===== config.mk =====
export PLATFORM = ihp-sg13g2
export DESIGN_NAME = dac_cal_sequencer
export DESIGN_NICKNAME = d
export VERILOG_FILES = /design/src/rtl/dac_cal_sequencer.sv
export SDC_FILE = /design/constraint.sdc
export NUM_CORES = 1
export LEC_CHECK = 0
export BUFFER_PORTS_ARGS = -buffer_cell sg13g2_buf_2
export CAP_MARGIN = 10
export CELL_PAD_IN_SITES_DETAIL_PLACEMENT = 1
export CELL_PAD_IN_SITES_GLOBAL_PLACEMENT = 1
export CORE_MARGIN = 22
export CORE_UTILIZATION = 30
export CTS_BUF_LIST = sg13g2_buf_4 sg13g2_buf_8 sg13g2_buf_16
export CTS_CLUSTER_DIAMETER = 50
export CTS_CLUSTER_SIZE = 4
export DETAILED_ROUTE_END_ITERATION = 12
export PLACE_DENSITY = 0.59
export SLEW_MARGIN = 20
export SYNTH_ARGS = -nofsm -noshare
export SYNTH_HDL_FRONTEND = slang
export SYNTH_SLANG_ARGS = --single-unit
export TNS_END_PERCENT = 50

===== constraint.sdc =====
create_clock -name clk -period 3.65 [get_ports clk]
set_input_delay 0.5475 -clock clk [delete_from_list [all_inputs] [get_ports clk]]
set_output_delay 0.5475 -clock clk [all_outputs]
set_load 0.005 [all_outputs]

===== src/rtl/dac_cal_sequencer.sv =====
// DAC calibration sequencer: forces alternating HI/LO codes onto the codec output,
// waits for the analog path to settle, averages one ADC channel and reports each result.
module dac_cal_sequencer #(
    parameter int W              = 16,
    parameter int SETPOINT_HI    = 20000,
    parameter int SETPOINT_LO    = -20000,
    parameter int N_ROUNDS       = 4,
    parameter int SETTLE_SAMPLES = 4096,
    parameter int AVG_LOG2       = 4
) (
    input  logic                clk,
    input  logic                rst_n,
    input  logic                clk_fs,
    input  logic                start,
    input  logic                abort,
    input  logic signed [W-1:0] adc_in,
    output logic                force_en,
    output logic signed [W-1:0] force_dac_output,
    output logic                busy,
    output logic                done,
    output logic                meas_valid,
    input  logic                meas_ready,
    output logic                meas_point,
    output logic [7:0]          meas_round,
    output logic signed [W-1:0] meas_avg
);

    localparam int AW  = W + AVG_LOG2;
    localparam int CW  = AVG_LOG2 + 1;
    localparam int SCW = (SETTLE_SAMPLES < 2) ? 1 : $clog2(SETTLE_SAMPLES);
    localparam logic signed [W-1:0] HI_CODE = W'(SETPOINT_HI);
    localparam logic signed [W-1:0] LO_CODE = W'(SETPOINT_LO);
    localparam logic [CW-1:0]  AVG_LAST    = CW'((1 << AVG_LOG2) - 1);
    localparam logic [SCW-1:0] SETTLE_LAST = SCW'((SETTLE_SAMPLES == 0) ? 0 : SETTLE_SAMPLES - 1);
    localparam logic [7:0]     LAST_ROUND  = 8'(N_ROUNDS - 1);

    typedef enum logic [2:0] {
        S_IDLE, S_SETTLE, S_ACCUM, S_REPORT, S_DONE
    } state_t;

    state_t state, state_next;
    logic                 point, point_next;
    logic [7:0]           round, round_next;
    logic [SCW-1:0]       settle_cnt;
    logic [CW-1:0]        avg_cnt;
    logic signed [AW-1:0] acc, acc_next;
    logic                 accum_done, active_next;
    logic                 rst_q1, rst_sync_n;
    logic                 fs_meta, fs_sync, fs_prev, tick;

    // Reset asserts asynchronously but releases in step with clk.
    always_ff @(posedge clk or negedge rst_n) begin
        if (!rst_n) begin
            rst_q1     <= 1'b0;
            rst_sync_n <= 1'b0;
        end else begin
            rst_q1     <= 1'b1;
            rst_sync_n <= rst_q1;
        end
    end

    always_ff @(posedge clk or negedge rst_sync_n) begin
        if (!rst_sync_n) begin
            fs_meta <= 1'b0;
            fs_sync <= 1'b0;
            fs_prev <= 1'b0;
        end else begin
            fs_meta <= clk_fs;
            fs_sync <= fs_meta;
            fs_prev <= fs_sync;
        end
    end

    assign tick = fs_sync & ~fs_prev;

    always_ff @(posedge clk or negedge rst_sync_n) begin
        if (!rst_sync_n) begin
            state <= S_IDLE;
            point <= 1'b0;
            round <= 8'd0;
        end else begin
            state <= state_next;
            point <= point_next;
            round <= round_next;
        end
    end

    always_comb begin
        state_next = state;
        point_next = point;
        round_next = round;
        acc_next   = acc + AW'(adc_in);
        accum_done = (state == S_ACCUM) && tick && (avg_cnt == AVG_LAST);
        case (state)
            S_IDLE: begin
                if (start && !abort) begin
                    state_next = S_SETTLE;
                    point_next = 1'b0;
                    round_next = 8'd0;
                end
            end
            S_SETTLE: begin
                if (SETTLE_SAMPLES == 0 || (tick && settle_cnt == SETTLE_LAST))
                    state_next = S_ACCUM;
            end
            S_ACCUM: begin
                if (accum_done) state_next = S_REPORT;
            end
            S_REPORT: begin
                if (meas_ready) begin
                    if (!point) begin
                        point_next = 1'b1;
                        state_next = S_SETTLE;
                    end else if (round < LAST_ROUND) begin
                        round_next = round + 8'd1;
                        point_next = 1'b0;
                        state_next = S_SETTLE;
                    end else begin
                        state_next = S_DONE;
                    end
                end
            end
            S_DONE:  state_next = S_IDLE;
            default: state_next = S_IDLE;
        endcase
        if (abort && state != S_IDLE) state_next = S_IDLE;
        active_next = (state_next == S_SETTLE) || (state_next == S_ACCUM) ||
                      (state_next == S_REPORT);
    end

    // Outputs follow the next state, so they only move on state transitions.
    always_ff @(posedge clk or negedge rst_sync_n) begin
        if (!rst_sync_n) begin
            force_en         <= 1'b0;
            force_dac_output <= '0;
            busy             <= 1'b0;
            done             <= 1'b0;
            meas_valid       <= 1'b0;
            meas_point       <= 1'b0;
            meas_round       <= 8'd0;
            meas_avg         <= '0;
            settle_cnt       <= '0;
            avg_cnt          <= '0;
            acc              <= '0;
        end else begin
            force_en         <= active_next;
            busy             <= active_next;
            force_dac_output <= !active_next ? '0 : (point_next ? LO_CODE : HI_CODE);
            done             <= (state_next == S_DONE);
            meas_valid       <= (state_next == S_REPORT);

            if (state != S_SETTLE)  settle_cnt <= '0;
            else if (tick)          settle_cnt <= settle_cnt + SCW'(1);

            // Accumulator stays cleared outside ACCUM, including after each accept.
            if (state != S_ACCUM) begin
                avg_cnt <= '0;
                acc     <= '0;
            end else if (tick) begin
                avg_cnt <= avg_cnt + CW'(1);
                acc     <= acc_next;
            end

            if (accum_done) begin
                meas_avg   <= W'(acc_next >>> AVG_LOG2);
                meas_point <= point;
                meas_round <= round;
            end
        end
    end

endmodule


==> summary.md, run 1 <==
| Metric | Value |
|---|---|
| Time the final worst path needs with I/O delays and setup | `2.24 ns` |
| Total Power | `2.32 mW` |
| Total wire length after detailed routing | `17.2 mm` |
| Worst flop-to-flop path endpoint | `meas_avg[9]` |
| Cells after Synth | `555` |
| Proportion of layout cells with a drive suffix above 1 | `0.138` |
| Final clock period utilization by the worst path | `0.613` |
| Wire length of the first global-routing pass | `27.5 mm` |
| Top cell type by total area after synthesis | `dfrbpq_1` |
| Clock Latency Late Sink | `0.30 ns` |
| Count of boundary I/O pins | `67` |
| Cells along the critical path | `buf_2 > a22oi_1 > o21ai_1 > a22oi_1 > o21ai_1 > nand4_1 > nand3_1 > nand4_1 > nor4_2 > nor3_1 > nand2b_1` |
| Avg Synthesized Cell Area | `15.6 µm²` |
| Post-synth top flop | `dfrbpq_1` |
| R2r startpoint | `fs_sync` |
| Maximum number of pins on one net before global-route repair | `17` |
| Req. time, crit path | `3.83 ns` |
| Synth Cell Area | `0.00866 mm²` |
| RePlAce Congestion | `0.481` |
| Crit-path leading delay family | `simple AND/OR/NAND/NOR gates` |
| Number of antenna violations at the first check in global routing | `0` |
| Number of diodes added for antenna fixing | `0` |
| Std cell rows | `44` |
| Routed wirelength normalized by instance count | `27.3 µm` |
| Metal4 WL | `79 µm` |
| Number of max-fanout violations in the final report | `1` |
| Ranking of synthesized cells by instance count | `dfrbpq_1 (83), nor2_1 (77), nand2_1 (46)` |
| Final-report max-slew violation count | `0` |
| Path depth of the worst reg2reg path | `10` |
| 1st-iter DRT viols | `163` |
| Most repeated cell in the gate-level netlist after synthesis | `dfrbpq_1` |
| Effective utilization at floorplan | `0.307` |
| Post-route DRC violation count | `0` |
| WHS Endpoint | `rst_sync_n` |
| Area growth from synthesis to layout | `13.7%` |
| Launching element of the worst setup path | `adc_in[1]` |
| CTS tree | `built` |
| Port bufs | `61` |
| IR drop worst, VDD | `2.54 mV` |
| Post-route antenna net violation count | `0` |
| Clock transition at the registers of the reported paths | `0.03 ns` |
| Launch point of the worst hold path | `rst_q1` |
| Layout Skew | `0.0122 ns` |
| Maximum count of clock buffers along a single path | `2` |
| Total vias in the final route | `3768` |
| Distinct cell type count after synthesis | `35` |
| Core area | `0.0282 mm²` |
| Detailed placement HPWL | `13.3 mm` |
| Violated checks | `max-fanout violations` |
| Sinks on the clock net | `83` |
| Resized cells post-CTS | `0` |
| Slowest Stage Delay on Critical Path | `0.40 ns` |
| Num CTS Buffers | `17` |
| Die Outline Area | `0.0458 mm²` |
| Sum of negative setup slack | `0 ns` |
| WL Metal2 | `10.0 mm` |
| Max H-tree Level | `4` |
| Total power density per cell area | `236 mW/mm²` |
| NumNets Final | `642` |
| Setup Viol. Count Final | `0` |
| Highest metal layer used by the detailed router | `Metal4` |
| Post-CTS Repair Setup Buffers | `0` |
| Hold Path Class | `register to register` |
| Unrepaired setup endpoints after global routing | `false` |
| Tot GR Track Use | `0.0528` |
| Element type at the critical path start | `primary input` |
| Slack of the worst reg-to-reg path | `1.46 ns` |
| Floorplan die height | `214 µm` |
| FMAX | `0.447 GHz` |
| CTS Hold Bufs | `0` |
| Via/cell ratio | `5.97` |
| Capturing element type of the critical path | `register` |
| Yosys warns | `1` |
| Top area cells in the synthesized netlist | `dfrbpq_1 (47%), nor2_1 (6.5%), xnor2_1 (5.2%)` |
| Hold Path Cell Cnt | `0` |
| Crit path buffers/inverters | `1` |
| Worst hold-check slack | `0.192 ns` |
| Vias in the first global route | `4171` |
| Crit path kind | `primary input to register` |
| Measured slew at the worst slew-check pin | `0.481 ns` |
| Leak pwr | `1140 nW` |
| Cell at the slowest stage of the critical path | `nand4_1` |
| Gr ovfl total | `0` |
| Post-Route Utilization | `0.350` |
| Max-capacitance violation count | `0` |
| Share of the yosys chip area belonging to registers | `0.469` |
| Run status | `complete, but fails checks` |
| Worst slew margin relative to its limit | `0.808` |
| Portion of synthesized cell area occupied by the leading cell type | `0.469` |
| Number of detailed-route iterations in the first pass | `4` |
| Detail Route Metal3 WL | `7.09 mm` |
| Data arrival time of the worst path | `2.41 ns` |
| Clk root buf | `buf_8` |
| Final Hold Fails | `0` |
| Flops & latches, synth | `83` |
| Width of the die | `214 µm` |
| Tapcell Cnt | `0` |
| Maximum fanout along the worst path | `7` |
## sequential cells by signal (all words and copies together), names as in the netlist, 2 cells and up
signal,count
acc,20
meas_avg,16
settle_cnt,12
meas_round,8
round,8
avg_cnt,5
force_dac_output,3
state,2
## per-stage QoR
| stage | instances | setup slack, ns | instance area, µm² |
|---|---|---|---|
| detailed placement | 601 | 1.13 | 9030 |
| CTS | 631 | 1.42 | 9850 |
| floorplan | 559 | 1.66 | 8690 |
| global placement | 601 | 1.24 | 9030 |
| finish | 631 | 1.41 | 9850 |
| global route | 631 | 1.17 | 9850 |
## worst max path at each step
stage	to	slack [ns]	cells after the start
3_5_place_dp	acc[12]	1.13	11
6_report	acc[12]	1.41	11
2_1_floorplan	acc[15]	1.66	12
5_1_grt	acc[12]	1.17	11
3_3_place_gp	acc[12]	1.24	11
4_1_cts	meas_avg[9]	1.42	10
## per-layer routing
metal / global-route usage / vias up
Metal1: - / 2038
Metal2: 0.139 / 1703
Metal3: 0.0787 / 27
Metal4: 0 / 0
Metal5: 0 / -
## cells in the final DEF (no fill, tap or decap), drive strengths merged
master | synthesis | layout
and3 | 1 | 1
nand3b | 4 | 4
nand2b | 11 | 11
and2 | 13 | 13
nand4 | 12 | 12
and4 | 3 | 3
nand3 | 29 | 29
or4 | 2 | 2
xor2 | 28 | 28
buf | 52 | 111
tiehi | 1 | 1
inv | 15 | 28
nor3 | 28 | 28
nor2 | 78 | 78
tielo | 1 | 5
or2 | 8 | 8
nor2b | 11 | 11
o21ai | 36 | 36
a22oi | 5 | 5
nand2 | 46 | 46
a21oi | 31 | 31
a21o | 3 | 3
dfrbpq | 83 | 83
nor4 | 4 | 4
or3 | 7 | 7
xnor2 | 31 | 31
mux2 | 12 | 12
## where the power goes
group | switching [mW] | total, mW | internal (mW)
sequential | 0.00731 | 1.25 | 1.24
combinational | 0.0613 | 0.102 | 0.0407
clock | 0.307 | 0.975 | 0.666
## worst reg2reg max path: stages, from the launching register on
cell and delay (ns):
dfrbpq_1 0.19, nor2b_2 0.20, buf_1 0.21, nand4_1 0.20, or2_1 0.18, or3_1 0.24
buf_1 0.19, buf_1 0.19, buf_1 0.17, buf_1 0.17, o21ai_1 0.12
## area by class of cell
type | instances | area (µm²)
clock buffer | 17 | 749
clock inverter | 13 | 70.8
fill | 2015 | 18300
inverter | 15 | 81.6
multi-input combinational | 403 | 4050
sequential | 83 | 4070
tie | 6 | 43.5
timing repair buffer | 94 | 793
## logic make-up after synthesis
logic type,share of synthesized area
AND/OR/NAND/NOR,0.261
XOR/XNOR,0.0989
other,0.00168
AO/OA/AOI/OAI,0.0821
buffers and inverters,0.0620
flip-flops,0.469
multiplexers,0.0251
Note: power is estimated with default switching activity, not from simulation.
==> inputs of run 2 (changes only) <==
clock period = 2.3 ns   (was 3.65 ns; I/O delays follow)
==> run 2 against run 1 <==
Against the previous run:
- the run still ends with max-fanout violations unresolved
- critical path type is now register to register
- die area is the same
- global-route usage shrank 0.16 points
- total power grew 58%
- first-iteration DRC count shrank 33%
- worst setup slack lost 1.1 ns
- flip-flop and latch count is the same
- critical path depth is the same
- largest power group unchanged
==> summary.md, run 2 (synthesized netlist as in run 1, its figures left out) <==
| Metric | Value |
|---|---|
| Area after DPL | `0.00908 mm² (+0.50%)` |
| Post-route antenna net violation count | `0 (unchanged)` |
| Data arrival time of the worst path | `2.14 ns (-0.27 ns)` |
| Post-route DRC violation count | `0 (unchanged)` |
| Tot GR Track Use | `0.0512 (-0.00159)` |
| Final Hold Fails | `0 (unchanged)` |
| Proportion of layout cells with a drive suffix above 1 | `0.138 (+0.000271)` |
| Run status | `complete, but fails checks` |
| Crit-path leading delay family | `simple AND/OR/NAND/NOR gates` |
| CTS Hold Bufs | `0 (unchanged)` |
| Setup Viol. Count Final | `0 (unchanged)` |
| Cells along the critical path | `a22oi_1 > o21ai_1 > a22oi_1 > o21ai_1 > nand4_1 > buf_1 > nand3_1 > nand4_1 > nor4_2 > nor3_1 > nand2b_1` |
| Cell at the slowest stage of the critical path | `o21ai_1` |
| Routed wirelength normalized by instance count | `26.4 µm (-3.2%)` |
| Num CTS Buffers | `17 (unchanged)` |
| Via/cell ratio | `5.98 (+0.19%)` |
| Number of detailed-route iterations in the first pass | `4 (unchanged)` |
| Sum of negative setup slack | `0 ns (unchanged)` |
| Tapcell Cnt | `0 (unchanged)` |
| Resized cells post-CTS | `0 (unchanged)` |
| Violated checks | `max-fanout violations` |
| Measured slew at the worst slew-check pin | `0.450 ns (-0.0306 ns)` |
| CTS tree | `built` |
| Number of antenna violations at the first check in global routing | `0 (unchanged)` |
| Total wire length after detailed routing | `16.8 mm (-2.3%)` |
| Multi-input combinational cell area | `0.00405 mm² (unchanged)` |
| Post-Route Utilization | `0.351 (+0.00161)` |
| WL Metal2 | `9.56 mm (-4.8%)` |
| Max reg flops | `20 (unchanged)` |
| Post-CTS Repair Setup Buffers | `0 (unchanged)` |
| Maximum fanout along the worst path | `7 (unchanged)` |
| Metal4 WL | `181 µm (+130%)` |
| Req. time, crit path | `2.47 ns (-1.36 ns)` |
| Leading cell types in the layout, fill and taps excluded | `dfrbpq_1 (83), nor2_1 (77), buf_2 (62)` |
| Time the final worst path needs with I/O delays and setup | `1.97 ns` |
| Effective utilization at floorplan | `0.307 (unchanged)` |
| IR drop worst, VDD | `3.21 mV (+26%)` |
| Number of max-fanout violations in the final report | `1 (unchanged)` |
| Crit path kind | `register to register` |
| Most common cell after layout, fill and taps aside | `dfrbpq_1` |
| Clk root buf | `buf_8` |
| Detail Route Metal3 WL | `7.09 mm (about the same)` |
| Max H-tree Level | `4 (unchanged)` |
| Unrepaired setup endpoints after global routing | `false` |
| Capturing element type of the critical path | `register` |
| Core area | `0.0282 mm² (unchanged)` |
| Total vias in the final route | `3811 (+1.1%)` |
| Maximum number of pins on one net before global-route repair | `17 (unchanged)` |
| Port bufs | `61 (unchanged)` |
| Layout Skew | `0.0173 ns (+0.00509 ns)` |
| Clock Latency Late Sink | `0.31 ns (about the same)` |
| NumNets Final | `648 (+0.93%)` |
| Reg with most FFs | `acc` |
| RePlAce Congestion | `0.482 (+0.27%)` |
| Leading registers by flop count | `acc x20, meas_avg x16, settle_cnt x12` |
| Floorplan die height | `214 µm (unchanged)` |
| Detailed placement HPWL | `13.3 mm (+0.18%)` |
| Crit path buffers/inverters | `1 (unchanged)` |
| 1st-iter DRT viols | `110 (-33%)` |
| Number of diodes added for antenna fixing | `0 (unchanged)` |
| Layout fillers | `2028 (+0.65%)` |
| Hold Path Class | `primary input to register` |
| Final-report max-slew violation count | `0 (unchanged)` |
| Clock transition at the registers of the reported paths | `0.03 ns (about the same)` |
| Width of the die | `214 µm (unchanged)` |
| Maximum count of clock buffers along a single path | `2 (unchanged)` |
| Max-capacitance violation count | `0 (unchanged)` |
| Gr ovfl total | `0 (unchanged)` |
| FF+latch area | `0.00407 mm² (unchanged)` |
| FMAX | `0.509 GHz` |
| Wire length of the first global-routing pass | `26.6 mm (-3.3%)` |
| Sinks on the clock net | `83 (unchanged)` |
| Final non-filler cell area | `0.00990 mm² (+0.46%)` |
| Std cell rows | `44 (unchanged)` |
| Total power density per cell area | `372 mW/mm² (+58%)` |
| Slowest Stage Delay on Critical Path | `0.27 ns (-0.13 ns)` |
| Leak pwr | `1130 nW (-0.46%)` |
| Count of boundary I/O pins | `67 (unchanged)` |
| Area growth from synthesis to layout | `14.2%` |
| Die Outline Area | `0.0458 mm² (unchanged)` |
| Vias in the first global route | `4108 (-1.5%)` |
| Final clock period utilization by the worst path | `0.855` |
| Element type at the critical path start | `register` |
| Worst slew margin relative to its limit | `0.821 (+0.0122)` |
-- run 2: cell types whose count changed in the layout (fill, tap and decap cells not counted) --
| cell | change |
|---|---|
| buf_2 | +1 |
| buf_1 | +5 |
-- run 2: final timing paths --
kind / startpoint / endpoint / slack, ns / cells after the start
min reg2reg: rst_q1 / rst_sync_n / 0.19 / 0
min: clk_fs / fs_meta / 0.14 / 1
max: acc[1] / acc[12] / 0.33 / 11
max in group asynchronous: rst_sync_n / round[7] / 1.18 / 3
max reg2reg: acc[1] / acc[12] / 0.33 / 11
min in group asynchronous: rst_n / rst_q1 / 0.23 / 1
-- run 2: report_power, final --
group,internal (mW),total [mW],switching (mW)
clock,1.06,1.54,0.483
combinational,0.0652,0.161,0.0955
sequential,1.97,1.98,0.0120
total,3.09,3.68,0.590
-- run 2: through the flow --
| stage | hold slack [ns] | cells | setup slack (ns) | power, mW |
|---|---|---|---|---|
| after floorplan | 0.184 | 559 | 0.516 | 2.10 |
| after global placement | 0.185 | 607 | 0.171 | 2.16 |
| after detailed placement | 0.185 | 607 | 0.132 | 2.16 |
| after CTS | 0.125 | 637 | 0.325 | 3.73 |
| after global routing | 0.137 | 637 | 0.0234 | 3.81 |
| final | 0.141 | 637 | 0.334 | 3.68 |
-- run 2: final cells by class --
type	count	share of cell area
inverter	15	0.00825
clock inverter	13	0.00715
timing repair buffer	100	0.0847
sequential	83	0.411
tie	6	0.00440
multi-input combinational	403	0.409
clock buffer	17	0.0757
-- run 2: routing by layer --
layer,global-route usage,part of all wire,vias to the layer above
Metal5,0,0,-
Metal1,-,-,2047
Metal3,0.0777,0.42,17
Metal2,0.133,0.57,1747
Metal4,0,0.011,0
